## src/rtl/alu_seq_pkg.sv

```systemverilog
// Shared opcode, state and flag-index definitions for the ALU sequencer.
package alu_seq_pkg;

   typedef enum logic [2:0] {
      OP_ADD = 3'b000,
      OP_SUB = 3'b001,
      OP_MUL = 3'b010,
      OP_DIV = 3'b011,
      OP_SHL = 3'b100,
      OP_SHR = 3'b101
   } alu_op_t;

   typedef enum logic [1:0] {
      IDLE,
      EXEC,
      ITER,
      DONE
   } seq_state_t;

   localparam int FLAG_Z = 3;
   localparam int FLAG_O = 2;
   localparam int FLAG_C = 1;
   localparam int FLAG_N = 0;

endpackage

```

## src/rtl/mul_div_iter.sv

```systemverilog
// Magnitude datapath: shift-add multiply or restoring divide, one bit per cycle for M cycles.
module mul_div_iter #(
   parameter int N = 6
) (
   input  logic         clk,
   input  logic         rst,
   input  logic         start_i,
   input  logic         div_i,
   input  logic [N-2:0] a_i,
   input  logic [N-2:0] b_i,
   output logic [N-2:0] mag_o,
   output logic         ovf_o,
   output logic         done_o
);
   localparam int M  = N - 1;
   localparam int CW = $clog2(N);

   logic            div_q, busy_q, done_q;
   logic [CW-1:0]   cnt_q;
   logic [M-1:0]    opa_q, opb_q, quo_q, rem_q, rem_next;
   logic [2*M-1:0]  prod_q;
   logic [M:0]      add_s, shift_s;
   logic            ge;

   assign add_s    = {1'b0, prod_q[2*M-1:M]} + (prod_q[0] ? {1'b0, opa_q} : '0);
   assign shift_s  = {rem_q, quo_q[M-1]};
   assign ge       = shift_s >= {1'b0, opb_q};
   assign rem_next = ge ? (shift_s[M-1:0] - opb_q) : shift_s[M-1:0];

   // NOTE: sequential state uses non-blocking assignments so all registers update together.
   always_ff @(posedge clk or posedge rst) begin
      if (rst) begin
         div_q  <= 1'b0;
         busy_q <= 1'b0;
         done_q <= 1'b0;
         cnt_q  <= '0;
         opa_q  <= '0;
         opb_q  <= '0;
         quo_q  <= '0;
         rem_q  <= '0;
         prod_q <= '0;
      end else if (start_i) begin
         div_q  <= div_i;
         opa_q  <= a_i;
         opb_q  <= b_i;
         prod_q <= {{M{1'b0}}, b_i};
         quo_q  <= a_i;
         rem_q  <= '0;
         cnt_q  <= '0;
         busy_q <= 1'b1;
         done_q <= 1'b0;
      end else if (busy_q) begin
         if (div_q) begin
            rem_q <= rem_next;
            quo_q <= {quo_q[M-2:0], ge};
         end else begin
            prod_q <= {add_s, prod_q[M-1:1]};
         end
         cnt_q <= cnt_q + CW'(1);
         if (cnt_q == CW'(M - 1)) begin
            busy_q <= 1'b0;
            done_q <= 1'b1;
         end
      end
   end

   assign mag_o  = div_q ? quo_q : prod_q[M-1:0];
   assign ovf_o  = !div_q && (|prod_q[2*M-1:M]);
   assign done_o = done_q;

endmodule

```

## src/rtl/sm_alu.sv

```systemverilog
// Single-pass sign-magnitude ALU: add, sub, shift left/right by one, with Z/O/C/N.
module sm_alu #(
   parameter int N = 6
) (
   input  logic [2:0]   sel_i,
   input  logic [N-1:0] a_i,
   input  logic [N-1:0] b_i,
   output logic [N-1:0] out_o,
   output logic         z_o,
   output logic         o_o,
   output logic         c_o,
   output logic         n_o
);
   import alu_seq_pkg::*;

   localparam int M = N - 1;

   logic         sa, sb, sgn;
   logic [M-1:0] ma, mb, mag;
   logic [M:0]   sum;

   always_comb begin
      // NOTE: every output gets a default first, so no path can infer a latch.
      mag = '0;
      sgn = 1'b0;
      sum = '0;
      o_o = 1'b0;
      c_o = 1'b0;
      sa  = a_i[N-1];
      ma  = a_i[M-1:0];
      mb  = b_i[M-1:0];
      sb  = (sel_i == OP_SUB) ? ~b_i[N-1] : b_i[N-1];
      case (sel_i)
         OP_ADD, OP_SUB: begin
            if (sa == sb) begin
               sum = {1'b0, ma} + {1'b0, mb};
               mag = sum[M-1:0];
               sgn = sa;
               c_o = sum[M];
               o_o = sum[M];
            end else if (ma >= mb) begin
               mag = ma - mb;
               sgn = sa;
            end else begin
               mag = mb - ma;
               sgn = sb;
            end
         end
         OP_SHL: begin
            mag = {ma[M-2:0], 1'b0};
            sgn = sa;
         end
         OP_SHR: begin
            mag = {1'b0, ma[M-1:1]};
            sgn = sa;
         end
         default: ;
      endcase
      // A zero magnitude is always reported positive.
      n_o   = sgn & (mag != '0);
      z_o   = (mag == '0);
      out_o = {n_o, mag};
   end

endmodule

```

## src/rtl/alu_sequencer.sv

```systemverilog
// Request/response front end: latches one op, runs it through the ALU or the
// mul/div iterator, and holds result and flags until the consumer takes them.
module alu_sequencer #(
   parameter int N = 6
) (
   input  logic         clk,
   input  logic         rst,
   input  logic         req_valid,
   output logic         req_ready,
   input  logic [2:0]   op,
   input  logic [N-1:0] a,
   input  logic [N-1:0] b,
   output logic         rsp_valid,
   input  logic         rsp_ready,
   output logic [N-1:0] result,
   output logic [3:0]   flags,
   output logic         err
);
   import alu_seq_pkg::*;

   localparam int M = N - 1;

   seq_state_t   state_q;
   logic [2:0]   op_q;
   logic [N-1:0] a_q, b_q, result_q;
   logic [3:0]   flags_q;
   logic         err_q, rsp_valid_q;

   logic         accept, to_iter;
   logic [N-1:0] alu_out, exec_result_d, iter_result_d;
   logic         alu_z, alu_o, alu_c, alu_n;
   logic [3:0]   exec_flags_d, iter_flags_d;
   logic         exec_err_d, iter_sign;
   logic [M-1:0] iter_mag;
   logic         iter_ovf, iter_done;

   assign req_ready = (state_q == IDLE) && !rst;
   assign accept    = req_valid && req_ready;
   assign to_iter   = (op == OP_MUL) || ((op == OP_DIV) && (b[M-1:0] != '0));

   sm_alu #(.N(N)) u_alu (
      .sel_i (op_q),
      .a_i   (a_q),
      .b_i   (b_q),
      .out_o (alu_out),
      .z_o   (alu_z),
      .o_o   (alu_o),
      .c_o   (alu_c),
      .n_o   (alu_n)
   );

   // The iterator loads straight from the request inputs on the acceptance edge.
   mul_div_iter #(.N(N)) u_iter (
      .clk     (clk),
      .rst     (rst),
      .start_i (accept && to_iter),
      .div_i   (op == OP_DIV),
      .a_i     (a[M-1:0]),
      .b_i     (b[M-1:0]),
      .mag_o   (iter_mag),
      .ovf_o   (iter_ovf),
      .done_o  (iter_done)
   );

   always_comb begin
      exec_result_d = alu_out;
      exec_flags_d  = {alu_z, alu_o, alu_c, alu_n};
      exec_err_d    = 1'b0;
      if (op_q[2:1] == 2'b11) begin
         exec_result_d         = '0;
         exec_flags_d          = '0;
         exec_flags_d[FLAG_Z]  = 1'b1;
         exec_err_d            = 1'b1;
      end else if (op_q == OP_DIV) begin
         exec_result_d         = '0;
         exec_flags_d          = '0;
         exec_flags_d[FLAG_Z]  = 1'b1;
         exec_flags_d[FLAG_O]  = 1'b1;
         exec_err_d            = 1'b1;
      end
   end

   always_comb begin
      iter_sign            = (a_q[N-1] ^ b_q[N-1]) && (iter_mag != '0);
      iter_result_d        = {iter_sign, iter_mag};
      iter_flags_d         = '0;
      iter_flags_d[FLAG_Z] = (iter_mag == '0);
      iter_flags_d[FLAG_O] = iter_ovf;
      iter_flags_d[FLAG_N] = iter_sign;
   end

   always_ff @(posedge clk or posedge rst) begin
      if (rst) begin
         state_q     <= IDLE;
         op_q        <= '0;
         a_q         <= '0;
         b_q         <= '0;
         result_q    <= '0;
         flags_q     <= '0;
         err_q       <= 1'b0;
         rsp_valid_q <= 1'b0;
      end else begin
         case (state_q)
            IDLE: begin
               if (accept) begin
                  op_q    <= op;
                  a_q     <= a;
                  b_q     <= b;
                  state_q <= to_iter ? ITER : EXEC;
               end
            end
            EXEC: begin
               result_q <= exec_result_d;
               flags_q  <= exec_flags_d;
               err_q    <= exec_err_d;
               state_q  <= DONE;
            end
            ITER: begin
               if (iter_done) begin
                  result_q <= iter_result_d;
                  flags_q  <= iter_flags_d;
                  err_q    <= 1'b0;
                  state_q  <= DONE;
               end
            end
            DONE: begin
               // First DONE cycle raises rsp_valid; the handshake then returns to IDLE.
               if (!rsp_valid_q) begin
                  rsp_valid_q <= 1'b1;
               end else if (rsp_ready) begin
                  rsp_valid_q <= 1'b0;
                  state_q     <= IDLE;
               end
            end
            default: state_q <= IDLE;
         endcase
      end
   end

   assign rsp_valid = rsp_valid_q;
   assign result    = result_q;
   assign flags     = flags_q;
   assign err       = err_q;

endmodule
```

## config.mk

```make
export PLATFORM = asap7
export DESIGN_NAME = alu_sequencer
export DESIGN_NICKNAME = d
export VERILOG_FILES = /design/src/rtl/alu_seq_pkg.sv /design/src/rtl/mul_div_iter.sv /design/src/rtl/sm_alu.sv /design/src/rtl/alu_sequencer.sv
export SDC_FILE = /design/constraint.sdc
export NUM_CORES = 1
export LEC_CHECK = 0
export ABC_AREA = 0
export BUFFER_PORTS_ARGS = -buffer_cell BUFx2_ASAP7_75t_R
export CELL_PAD_IN_SITES_DETAIL_PLACEMENT = 0
export CELL_PAD_IN_SITES_GLOBAL_PLACEMENT = 1
export CORE_UTILIZATION = 35
export CORNER = BC
export CTS_BUF_LIST = BUFx4_ASAP7_75t_R BUFx8_ASAP7_75t_R
export DETAILED_ROUTE_END_ITERATION = 8
export GPL_TIMING_DRIVEN = 0
export PLACE_DENSITY_LB_ADDON = 0.1
export SYNTH_ARGS = -nofsm -noshare
export SYNTH_HDL_FRONTEND = slang
export SYNTH_SLANG_ARGS = --single-unit
```

## constraint.sdc

```tcl
# times in ps, capacitances in fF
create_clock -name clk -period 510 [get_ports clk]
set_clock_uncertainty 5 [all_clocks]
set_input_delay 51 -clock clk [delete_from_list [all_inputs] [get_ports clk]]
set_output_delay 51 -clock clk [all_outputs]
set_load 1 [all_outputs]
```

# Word-level counts from Yosys, hierarchy flattened
# Cells that the tools add are included.
dict set report op_classes {
  n_addsub 6
  magnitude_cmp 2
  n_eq_ne 17
  mux 49
  bitwise_logic 3
  n_reduce_logical 29
}
# operator count
set op_table {}
lappend op_table {{5-bit two-way mux} 11}
lappend op_table {{10-bit two-way mux} 3}
lappend op_table {{6-bit two-way mux} 3}
lappend op_table {{1-bit two-way mux} 16}
lappend op_table {{5-bit case mux with 3 select lines} 1}
lappend op_table {{5-bit nonzero test} 3}
lappend op_table {{5-bit subtractor} 3}
lappend op_table {{4-bit two-way mux} 3}
lappend op_table {{6-bit case mux with 2 select lines} 1}
lappend op_table {{5-bit logical NOT} 2}
lappend op_table {{2-bit two-way mux} 5}
lappend op_table {{2-bit AND reduction} 5}
lappend op_table {{3-bit by 2-bit equality test with 1-bit output, second input constant} 3}
lappend op_table {{3-bit equality test, second input constant} 3}
lappend op_table {{2-bit case mux with 4 select lines} 1}
lappend op_table {{4-bit case mux with 2 select lines} 1}
lappend op_table {{2-bit nonzero test} 4}
lappend op_table {{5-bit by 5-bit adder with 6-bit output} 1}
lappend op_table {{5-bit by 6-bit adder with 6-bit output} 1}
lappend op_table {{2-bit equality test, second input constant} 3}
lappend op_table {{6-bit by 5-bit greater-or-equal comparator with 1-bit output} 1}
lappend op_table {{1-bit logical AND} 6}
lappend op_table {{3-bit two-way mux} 2}
lappend op_table {{2-bit inequality test, second input constant} 3}
lappend op_table {{other kinds (17)} 21}
dict set report totals {
  regBits 65
  inputBits 19
  output_inout_bits 13
  wordCells 123
}

# Logic depth before layout (Yosys ltp)
# Gate-level depths: netlist of run 1.
dict set report logic_depth {
  depth_word 10
  mapped_depth 13
  ltp_nobuf 13
}

# By module
# A second synthesis of run 1 with hierarchy kept.
dict set report hier_totals {
  hier_cells 471
  hier_area_um2 65.114
}
# mod instances cells_each area_per_inst_um2 seq_area_each_um2
set by_module_without_submodules {}
lappend by_module_without_submodules {mul_div_iter 1 208 30.910 13.647}
lappend by_module_without_submodules {alu_sequencer 1 160 22.905 10.993}
lappend by_module_without_submodules {sm_alu 1 103 11.300 0.000}

# Worst setup path before layout of run 1
# OpenSTA, ideal clock, no wires.
dict set report synth_path {
  path_type {flip-flop to flip-flop}
  from {register b_q[0]}
  to {register flags_q[0], in the netlist flags[0]}
  setup_time_ps 14.6
  arrival_ps 258.0
  required_ps 490.4
  slack_ps 232.4
  path_stages_with_launch 12
  n_path_buf 0
  synth_period_minus_slack_ps 277.6
  cell_sequence {DFFASRHQNx1 INVx1 NOR2x1 FAx1 MAJx2 MAJx2 OA22x2 AND4x2 XOR2x1 AO21x1 OA31x2 AO21x2}
}
dict set report synth_via {
  elab_chain_cells 9
  word_cells_on_any_way 15
  classes_between {add/sub: 3; order compare: 1; mux: 9; bitwise: 1; reduce/logical: 1}
}
# element line
set synth_lines {}
lappend synth_lines {{start: declaration} alu_sequencer.sv:25} ;# logic [N-1:0] a_q, b_q, result_q;
lappend synth_lines {{start signal: assignment} alu_sequencer.sv:97} ;# b_q <= '0;
lappend synth_lines {{start signal: assignment} alu_sequencer.sv:108} ;# b_q <= b;
lappend synth_lines {{5-bit subtractor (tied with other cells)} sm_alu.sv:45} ;# mag = mb - ma;
lappend synth_lines {{5-bit two-way mux} sm_alu.sv:41} ;# end else if (ma >= mb) begin
lappend synth_lines {{5-bit two-way mux} sm_alu.sv:35} ;# if (sa == sb) begin
lappend synth_lines {{5-bit case mux with 3 select lines} sm_alu.sv:33} ;# case (sel_i)
lappend synth_lines {{5-bit nonzero test} sm_alu.sv:60} ;# n_o = sgn & (mag != '0);
lappend synth_lines {{1-bit AND *} sm_alu.sv:60}
lappend synth_lines {{4-bit two-way mux *} alu_sequencer.sv:74} ;# end else if (op_q == OP_DIV) begin
lappend synth_lines {{4-bit two-way mux *} alu_sequencer.sv:69} ;# if (op_q[2:1] == 2'b11) begin
lappend synth_lines {{4-bit case mux with 2 select lines *} alu_sequencer.sv:103} ;# case (state_q)
lappend synth_lines {{end signal: assignment} alu_sequencer.sv:114} ;# flags_q <= exec_flags_d;
lappend synth_lines {{end signal: assignment} alu_sequencer.sv:121} ;# flags_q <= iter_flags_d;
lappend synth_lines {{end: declaration} alu_sequencer.sv:26} ;# logic [3:0] flags_q;
# Mark *: on every way between the ends. The rest lies on a longest branch, timed or not.
# A chain may end at the register's enable or synchronous reset.

# Worst setup path in the final report of run 1
# Ends and elaborated chain as after synthesis.

==> results of run 1 <==
stage by stage:
stage	total power, mW	utilization	hold slack, ps
after floorplan	1.22	-	31.9
final	1.46	0.422	12.6
after detailed placement	1.33	0.411	33.3
after global placement	1.32	0.409	33.1
after global routing	1.53	0.422	8.89
after CTS	1.47	0.422	10.8
routing by layer:
layer | GRT usage | vias to the layer above | routed length [µm] | part of all wire
M7 | 0 | - | 0 | 0
M6 | 0 | 0 | 0 | 0
M5 | 0.0203 | 0 | 25 | 0.020
M4 | 0.0190 | 24 | 89 | 0.071
M3 | 0.127 | 166 | 571 | 0.46
M2 | 0.177 | 2391 | 564 | 0.45
M1 | - | 1556 | - | -
cell families (layout without fill, tap and decap cells):
logic type / after synthesis / in the layout / share of synthesized area
xor+xnor: 9 / 9 / 0.0245
fa+ha+maj: 17 / 17 / 0.0534
buf+inv: 73 / 121 / 0.0691
other cells: 1 / 64 / 0.000735
compound gates: 133 / 133 / 0.251
simple gates: 126 / 126 / 0.193
flops: 64 / 64 / 0.408
Yosys cell counts, types with 3 or more instances:
library cell	number	area [µm²]
INVx1	46	2.01
XOR2x2	4	0.642
AO221x1	3	0.437
NAND2x1	36	3.15
OA211x2	19	2.22
OA21x2	30	3.06
AOI21x1	19	2.22
DFFASRHQNx1	64	24.3
AND3x1	14	1.22
OAI22x1	6	0.875
INVx2	3	0.175
OR2x2	18	1.57
OR5x1	3	0.350
MAJx2	4	0.525
OR4x1	3	0.306
FAx1	13	2.65
AND2x2	18	1.57
AO21x1	34	2.97
NOR2x1	17	1.49
OAI21x1	9	1.05
OR3x1	9	0.787
BUFx2	18	1.31
XNOR2x2	4	0.642
power by group through the flow:
stage / Clock [mW] / Combinational [mW] / Sequential [mW]
2_1_floorplan: 0 / 0.794 / 0.428
3_3_place_gp: 0 / 0.881 / 0.441
3_5_place_dp: 0 / 0.886 / 0.440
4_1_cts: 0.151 / 0.888 / 0.435
5_1_grt: 0.156 / 0.927 / 0.442
6_report: 0.148 / 0.883 / 0.434
worst max-delay path by stage:
stage	end	slack [ps]	cells after the start
3_5_place_dp	flags[0]	219	11
5_1_grt	flags[0]	207	11
2_1_floorplan	flags[0]	232	11
4_1_cts	flags[0]	216	11
3_3_place_gp	flags[0]	218	11
6_report	flags[0]	216	11
final cells by class:
cell class | count | area [µm²] | share of cell area
buffer | 21 | 1.69 | 0.0244
clock buffer | 14 | 1.65 | 0.0238
clock inverter | 2 | 0.146 | 0.00210
inverter | 52 | 2.43 | 0.0351
multi-input combinational | 285 | 31.1 | 0.448
sequential | 64 | 24.3 | 0.350
tap | 94 | 2.74 | 0.0395
tie | 64 | 2.80 | 0.0404
timing repair buffer | 32 | 2.58 | 0.0372
flip-flops by register name (all words and copies together), names as in the netlist, 4 cells and up:
name           cells
u_iter.prod_q     10
a_q                6
b_q                6
result             5
u_iter.opa_q       5
u_iter.opb_q       5
u_iter.quo_q       5
u_iter.rem_q       5
flags              4
cell usage in the layout, fill, tap and decap left out, types with 3 or more instances in the layout:
cell type / synthesis / layout
AND2x2: 18 / 18
AND3x1: 14 / 14
AO21x1: 34 / 34
AO221x1: 3 / 3
AOI21x1: 19 / 19
BUFx2: 18 / 49
BUFx4: 0 / 11
BUFx8: 0 / 3
DFFASRHQNx1: 64 / 64
FAx1: 13 / 13
INVx1: 46 / 45
INVx2: 3 / 5
MAJx2: 4 / 4
NAND2x1: 36 / 36
NOR2x1: 17 / 17
OA211x2: 19 / 19
OA21x2: 30 / 30
OAI21x1: 9 / 9
OAI22x1: 6 / 6
OR2x2: 18 / 18
OR3x1: 9 / 9
OR4x1: 3 / 3
OR5x1: 3 / 3
TIEHIx1: 1 / 64
XNOR2x2: 4 / 4
XOR2x2: 4 / 4
worst max-delay path: stages (launching register included):
cell and delay (ps):
DFFASRHQNx1 45, INVx1 17, NOR2x1 19, FAx1 30, MAJx2 26, MAJx2 18, OA22x2 16, AND4x2 28
XOR2x1 16, AO21x1 18, OA31x2 25, AO21x2 15
==> summary.md, run 1 <==
| Metric | Value |
|---|---|
| Status | finished, final reports clean |
| PnR worst setup slack | approximately 220 ps |
| CP endpoint kind | register |
| Core area | 164 µm² |
| Clock transition at the registers of the reported paths | 16 ps |
| Mean routed wirelength per cell | 1.99 µm |
| CP max FO | 3 |
| Vias | ~4100 |
| Initial core utilization | 0.362 |
| Post-CTS setup buffer count | 0 |
| Reg2Reg Setup Slack | 216 ps |
| DP HPWL | 995 µm |
| RSZ-0062 raised after global routing | false |
| CTS tree | built |
| FF-to-FF path depth | 11 |
| Initial DRT Pass Iterations | 3 |
| Die W | 15.0 µm |
| GRT Residual Overflow | 0 |
| Crit. Startpoint | b_q[0] |
| CP Data Arrival Time | 322 ps |
| I/O pin count | 32 |
| Layout Cells excl Fill | 628 |
| Row Count | 47 |
| Die area | 226 µm² |
| Switch share | 0.411 |
| Rel. slew slack | 0.723 |
| CP Class | reg2reg |
| Clock Tree Root | BUFx4 |
| Worst slew pin tran | 88.6 ps |
| CP Launch Type | register |
| First-pass GRT wire length | around 2000 µm |
| Endpoints failing setup | 0 |
| Tcrit/Tclk final | 0.576 |
| Synthesized area per cell | 0.141 µm² |
| Share of cells above drive strength 1 | 0.339 |
| Sequential power share | 0.297 |
| Antenna diode count | 0 |
| All-Layer GR Usage | 0.0699 |
| Hold EP | a_q[5] |
| Drt total wl | approximately 1300 µm |
| Nets | 561 |
| Endpoints failing hold | 0 |
| Hold Path Class | in2reg |
| Clock Latency Late Sink | about 46 ps |
| Synth warn | 1 |
| Max-Cap Viols | 0 |
| Synthesized area | 59.5 µm² |
| Routability congestion estimate | 0.553 |
| Hold path start | a[5] |
| Final Critical Period | 294 ps |
| Peak VDD IR | approximately 3.6 mV |
| Largest net degree at the start of global routing | 40 |
| Switching Power | about 600 µW |
| Port bufs | 31 |
| Comb power frac | 0.603 |
| Internal power | 863 µW |
| CTS buffer count | 9 |
| Leakage | approximately 36 nW |
| Vias/cell | 6.59 |
| Clock tree buffer depth | 2 |
| First-iteration detailed-routing DRC count | 121 |
| Distinct cells, synth | 43 |
| Die Height | 15.0 µm |
| Synth Flop Type | DFFASRHQNx1 |
| Post-placement cell count | 612 |
| Pwr Density | 21100 nW/µm² |
| Number of global-route vias before repair | 3823 |
| Part of the Yosys area used for sequential elements | 0.408 |
| Reg2reg start | b_q[0] |
| Max Slew Vio Count | 0 |
| Area Growth Syn to Fin | 16.6% |
| Worst hold stages | 2 |
| Dpl cell area | 67.6 µm² |
| Fraction of registers with async set/reset | 1.00 |
| Dpl ws | between 200 and 250 ps |
| Yosys reg bits | 64 |
| Reg2Reg Capture Point | flags[0] |
| Worst Path Required | between 500 and 600 ps |
| Clk network pwr share | 0.101 |
| Final ANT Viol Nets | 0 |
| FMAX | between 3000 and 4000 MHz |
| Post-Route Setup TNS | 0 ps |
| Cells after synthesis | 423 |
| Post-CTS Resized | 0 |
| Post-route cell area | 69.4 µm² |
| Fillers | 911 |
| H-tree Lvls | 3 |
| CTS Hold Bufs | 0 |
| Sink Count | 64 |
| DRC | 0 |
(Power assumes the default switching activity.)
==> inputs of run 2 (changes only) <==
--- a/config.mk
+++ b/config.mk
@@ -5,7 +5,7 @@
 export SDC_FILE = /design/constraint.sdc
 export NUM_CORES = 1
 export LEC_CHECK = 0
-export ABC_AREA = 0
+export ABC_AREA = 1
 export BUFFER_PORTS_ARGS = -buffer_cell BUFx2_ASAP7_75t_R
 export CELL_PAD_IN_SITES_DETAIL_PLACEMENT = 0
 export CELL_PAD_IN_SITES_GLOBAL_PLACEMENT = 1
==> constraint.sdc (replaced) <==
# times in ps, capacitances in fF
create_clock -name clk -period 290 [get_ports clk]
set_clock_uncertainty 5 [all_clocks]
set_input_delay 29 -clock clk [delete_from_list [all_inputs] [get_ports clk]]
set_output_delay 29 -clock clk [all_outputs]
set_load 1 [all_outputs]
==> run 2 against run 1 <==
Sequential share of layout area shrank 2.1 points. Fmax is 4.6% higher. Area after synthesis up 4.2%. Combinational power up 120%. Global-route usage is 0.41 points higher. Cell count is 13% higher. Utilization up 0.81 points. Die area grew 3.7%. Critical path depth grew 3. Clock power rose by 65%. Largest power group unchanged.
==> summary.md, run 2 <==
| Metric | Value |
|---|---|
| Clock Latency Late Sink | 48 ps |
| Yosys reg bits | 64 |
| Most frequent cells in the layout | INVx1, AO21x1, DFFASRHQNx1, TIEHIx1, BUFx2 |
| Mean routed wirelength per cell | 1.91 µm |
| CTS tree | built |
| I/O pin count | 32 |
| Layout Cells excl Fill | 709 |
| Clock tree buffer depth | 2 |
| Die Height | 15.3 µm |
| Max reg flops | 10 |
| Area taken by multi-input logic gates | 32.1 µm² |
| Endpoints failing setup | 0 |
| FMAX | 3560 MHz |
| Endpoints failing hold | 0 |
| CP endpoint kind | register |
| CTS buffer count | 9 |
| Distinct cells, synth | 34 |
| Reg2Reg Capture Point | u_iter.rem_q[0] |
| Port bufs | 31 |
| Reg2Reg Setup Slack | 9 ps |
| Core area | around 170 µm² |
| Die W | 15.3 µm |
| Number of global-route vias before repair | 4140 |
| Hold EP | op_q[0] |
| Share of cells above drive strength 1 | 0.258 |
| Worst slew pin tran | 144 ps |
| Crit path top cell by count | FAx1 |
| Max-Cap Viols | 0 |
| Final Hold Slack | around 1.5 ps |
| Crit path buf inv count | 5 |
| CP top delay family | adder cells |
| Initial DRT Pass Iterations | 3 |
| Final Core Density | 0.430 |
| Status | finished, final reports clean |
| Final Critical Period | 281 ps |
| Vias/cell | 6.25 |
| Reg area | roughly 24 µm² |
| DP HPWL | 1050 µm |
| Clock Tree Root | BUFx4 |
| CP max FO | 4 |
| Synth Flop Type | DFFASRHQNx1 |
| Drt total wl | 1360 µm |
| Routability congestion estimate | 0.577 |
| DRC | 0 |
| Post-placement cell count | 666 |
| Rel. slew slack | 0.550 |
| Max Slew Vio Count | 0 |
| Final ANT Viol Nets | 0 |
| Cell chain of the critical path | INVx2 > NAND2x1 > FAx1 > INVx1 > FAx1 > INVx1 > FAx1 > FAx1 > INVx1 > AND2x4 > INVx3 > AND3x1 > OR4x1 > OAI22x1 |
| Initial core utilization | 0.362 |
| Worst Path Required | 318 ps |
| Fraction of registers with async set/reset | 1.00 |
| Area Growth Syn to Fin | 18.9% |
| Antenna diode count | 0 |
| Cells after synthesis | around 480 |
| Post-synth top area share | 0.391 |
| Largest net degree at the start of global routing | 66 |
| Peak VDD IR | 7.26 mV |
| Crit path max-delay cell type | DFFASRHQNx1 |
| CP Launch Type | register |
| Sink Count | 64 |
| Part of the Yosys area used for sequential elements | 0.391 |
| Top post-synthesis cells by area | DFFASRHQNx1, AO21x1, INVx1, NOR2x1, FAx1 |
| CP Class | reg2reg |
| First-pass GRT wire length | 2110 µm |
| Nets | between 600 and 700 |
| Leakage | 36.9 nW |
| Most common cell after layout, fill and taps aside | INVx1 |
| GRT Residual Overflow | 0 |
| FF-to-FF path depth | 14 |
| PnR Total Power | 2.91 mW |
| Synthesized area | 62.0 µm² |
| CP Data Arrival Time | 309 ps |
| Tcrit/Tclk final | 0.968 |
| Biggest register | u_iter.prod_q |
| Largest regs | u_iter.prod_q: 10 flops, a_q: 6 flops, b_q: 6 flops |
| H-tree Lvls | 3 |
| Vias | 4432 |
| Fillers | 935 |
| Die area | 234 µm² |
| Slowest stage delay, CP | around 48 ps |
| Synth warn | 1 |
| Area leader, netlist | DFFASRHQNx1 |
| Commonest cells in the synthesized netlist | INVx1, AO21x1, DFFASRHQNx1, NOR2x1, AND3x1 |
| First-iteration detailed-routing DRC count | 109 |
| Count leader, synth | INVx1 |
| Hold path start | op[0] |
| Row Count | between 40 and 50 |
| Worst hold stages | 3 |
| Reg2reg start | u_iter.opb_q[0] |
| All-Layer GR Usage | 0.0740 |
| Hold Path Class | in2reg |
| Synthesized area per cell | between 0.1 and 0.15 µm² |
| Clock transition at the registers of the reported paths | about 19 ps |
| Pwr Density | between 30000 and 40000 nW/µm² |
run 2: worst max path at each step:
stage / from / end / slack (ps) / depth (start not counted)
final: u_iter.opb_q[0] / u_iter.rem_q[0] / 9 / 14
after global routing: u_iter.opb_q[0] / u_iter.rem_q[0] / -0.5 / 14
after CTS: rst / u_iter.quo_q[0] / 0.8 / 10
after detailed placement: rst / u_iter.quo_q[4] / -50 / 10
after global placement: rst / u_iter.quo_q[4] / -48 / 10
after floorplan: u_iter.opb_q[0] / u_iter.rem_q[0] / 10 / 14
run 2: final cells by class:
cell class,count,area share
buffer,14,0.0154
clock buffer,10,0.0148
clock inverter,6,0.00712
inverter,98,0.0617
multi-input combinational,299,0.436
sequential,64,0.329
tap,96,0.0380
tie,64,0.0380
timing repair buffer,58,0.0595
run 2: per-stage QoR:
stage,setup slack (ps),area (µm²),setup TNS (ps)
3_3_place_gp,-47.7,69.8,-797
2_1_floorplan,9.52,64.8,0
5_1_grt,-0.544,73.7,-0.544
4_1_cts,0.810,72.6,0
3_5_place_dp,-49.7,69.8,-908
6_report,9.20,73.7,0
run 2: report_power, final:
| group | internal, mW | switching (mW) | total (mW) |
|---|---|---|---|
| sequential | 0.536 | 0.150 | 0.687 |
| combinational | 0.888 | 1.09 | 1.97 |
| clock | 0.102 | 0.142 | 0.244 |
| total | 1.53 | 1.38 | 2.91 |
run 2: cell families (layout without fill, tap and decap cells):
family          after synthesis  count (layout)  share of synthesized area
compound gates              144             144                      0.240
xor+xnor                     18              18                     0.0466
fa+ha+maj                    13              13                     0.0428
buf+inv                     112             186                     0.0903
flops                        64              64                      0.391
other cells                   1              64                   0.000706
simple gates                124             124                      0.189
run 2: timing repair:
action	in CTS	in global routing
hold endpoints to repair	14	8
endpoints found under the setup margin	5	19
setup buffers	1	10
gates resized for setup	3	3
pin swaps	1	4
hold buffers	14	2
run 2: tightest hold or removal path, delay by kind of cell:
kind / cells / cell delay [ps]
AND/OR/NAND/NOR: 1 / 14
AO/OA/AOI/OAI: 1 / 13
buffers and inverters: 1 / 13
run 2: per-layer routing:
metal	global-route usage	vias up	wire, µm
M1	-	1710	-
M2	0.163	2559	562
M3	0.156	127	703
M4	0.0162	36	53
M5	0.0235	0	35
M6	0	0	0
M7	0	-	0
==> inputs of run 3 (changes only) <==
--- a/config.mk
+++ b/config.mk
@@ -15,6 +15,7 @@
 export DETAILED_ROUTE_END_ITERATION = 8
 export GPL_TIMING_DRIVEN = 0
 export PLACE_DENSITY_LB_ADDON = 0.1
+export RECOVER_POWER = 100
 export SYNTH_ARGS = -nofsm -noshare
 export SYNTH_HDL_FRONTEND = slang
 export SYNTH_SLANG_ARGS = --single-unit
==> run 3 against run 2 <==
Global-route usage did not move. Combinational power hardly changed. Register-to-register slack about the same. Sequential cell count unchanged. Largest power group unchanged. Via count rose by 1.0%. Sequential power about the same. Largest cell class unchanged. Highest routed layer unchanged. Clock power hardly changed. Sequential share of layout area up 0.12 points. First-iteration DRC count increased by 0.92%. Design area down 0.38%. Die area did not move.
==> summary.md, run 3 (same netlist as run 2, synthesis figures left out) <==
| Metric | Value |
|---|---|
| FMAX | 3560 MHz |
| Die Height | ~15 µm |
| Biggest register | u_iter.prod_q |
| Pwr Density | a little under 40000 nW/µm² |
| Nets | 640 |
| Initial core utilization | 0.362 |
| Cell chain of the critical path | INVx2 > NAND2x1 > FAx1 > INVx1 > FAx1 > INVx1 > FAx1 > FAx1 > INVx1 > AND2x4 > INVx3 > AND3x1 > OR4x1 > OAI22x1 |
| Crit path max-delay cell type | DFFASRHQNx1 |
| Endpoints failing setup | 0 |
| PnR worst setup slack | 9.04 ps |
| CP endpoint kind | register |
| Antenna diode count | 0 |
| CP Data Arrival Time | between 300 and 400 ps |
| Crit path top cell by count | FAx1 |
| Core area | 171 µm² |
| Peak VDD IR | 7.23 mV |
| Largest net degree at the start of global routing | 66 |
| Dpl cell area | between 60 and 70 µm² |
| Worst slew pin tran | 145 ps |
| Initial DRT Pass Iterations | 3 |
| First-pass GRT wire length | around 2100 µm |
| Endpoints failing hold | 0 |
| CTS buffer count | 9 |
| Max reg flops | 10 |
| Vias | 4478 |
| Hold Path Class | in2reg |
| Largest regs | u_iter.prod_q: 10 flops, a_q: 6 flops, b_q: 6 flops |
| Crit path buf inv count | 5 |
| Sink Count | 64 |
| DP HPWL | 1050 µm |
| Drt total wl | between 1000 and 1500 µm |
| I/O pin count | 32 |
| Dpl ws | -49.7 ps |
| H-tree Lvls | 3 |
| All-Layer GR Usage | 0.0740 |
| Clock transition at the registers of the reported paths | 18 ps |
| CP max FO | 4 |
| Number of global-route vias before repair | around 4100 |
| Area Growth Syn to Fin | 18.4% |
| Max-Cap Viols | 0 |
| Leakage | approximately 37 nW |
| Tcrit/Tclk final | 0.969 |
| PnR Total Power | 2.88 mW |
| Worst Path Required | about 320 ps |
| Clock Tree Root | BUFx4 |
| Max Slew Vio Count | 0 |
| Mean routed wirelength per cell | between 1.5 and 2 µm |
| Clock Latency Late Sink | 48 ps |
| Die area | between 200 and 250 µm² |
| Status | finished, final reports clean |
| CP Class | reg2reg |
| Vias/cell | 6.32 |
| Most frequent cells in the layout | INVx1, AO21x1, DFFASRHQNx1, TIEHIx1, BUFx2 |
| Share of cells above drive strength 1 | 0.250 |
| CP top delay family | adder cells |
| Final ANT Viol Nets | 0 |
| Routability congestion estimate | 0.577 |
| CTS tree | built |
| Rel. slew slack | 0.548 |
| GRT Residual Overflow | 0 |
| Post-route cell area | ~73 µm² |
| Final Critical Period | 281 ps |
| Row Count | 48 |
| Die W | 15.3 µm |
| Slowest stage delay, CP | 48 ps |
| CP Launch Type | register |
| Most common cell after layout, fill and taps aside | INVx1 |
| DRC | 0 |
| First-iteration detailed-routing DRC count | 110 |
| Port bufs | 31 |
| Clock tree buffer depth | 2 |
| Final Hold Slack | 1.60 ps |
-- run 3: worst paths after layout --
kind | from | end | slack [ps] | cells after the start
min | a[1] | a_q[1] | 2 | 3
min reg2reg | u_iter.rem_q[1] | u_iter.rem_q[1] | 32 | 1
min in group asynchronous | rst | u_iter.prod_q[3] | 2 | 2
max | u_iter.opb_q[0] | u_iter.rem_q[0] | 9 | 14
max in group asynchronous | rst | a_q[1] | 220 | 3
max reg2reg | u_iter.opb_q[0] | u_iter.rem_q[0] | 9 | 14
-- run 3: per-layer routing --
layer | global-route usage | wire, µm | up-vias
M7 | 0 | 0 | -
M6 | 0 | 0 | 0
M5 | 0.0235 | 35 | 0
M4 | 0.0162 | 56 | 32
M3 | 0.156 | 701 | 133
M2 | 0.163 | 564 | 2603
M1 | - | - | 1710
-- run 3: area by class of cell --
| type | instances | area [µm²] |
|---|---|---|
| Buffer | 14 | 1.12 |
| Clock buffer | 10 | 1.09 |
| Clock inverter | 6 | 0.525 |
| Fill cell | 935 | 98.0 |
| Inverter | 98 | 4.53 |
| Multi-Input combinational cell | 299 | 31.9 |
| Sequential cell | 64 | 24.3 |
| Tap cell | 96 | 2.80 |
| Tie cell | 64 | 2.80 |
| Timing Repair Buffer | 58 | 4.39 |
-- run 3: repair_timing --
action,4_1_cts,5_1_grt
setup buffers,1,10
hold endpoints to repair,14,8
pin swaps,1,4
gates resized for setup,3,3
hold buffers,14,2
cloned,0,0
setup endpoints to repair,5,19
-- run 3: worst reg2reg max path: stages, from the launching register on --
cell	delay (ps)
DFFASRHQNx1	48
INVx2	12
NAND2x1	11
FAx1	17
INVx1	14
FAx1	18
INVx1	12
FAx1	25
FAx1	17
INVx1	14
AND2x4	18
INVx3	7
AND3x1	12
OR4x1	28
OAI22x1	9
-- run 3: report_power, final --
group          leakage [nW]  switching (mW)  internal (mW)
sequential             7.11           0.150          0.536
clock                  1.23           0.140          0.102
combinational          28.2            1.07          0.881
total                  36.5            1.36           1.52
-- run 3: metrics by stage --
step	setup TNS, ps	utilization	instances
3_5_place_dp	-908	0.407	666
2_1_floorplan	0	-	539
4_1_cts	0	0.423	697
3_3_place_gp	-797	0.407	666
6_report	0	0.428	709
5_1_grt	-0.544	0.428	709
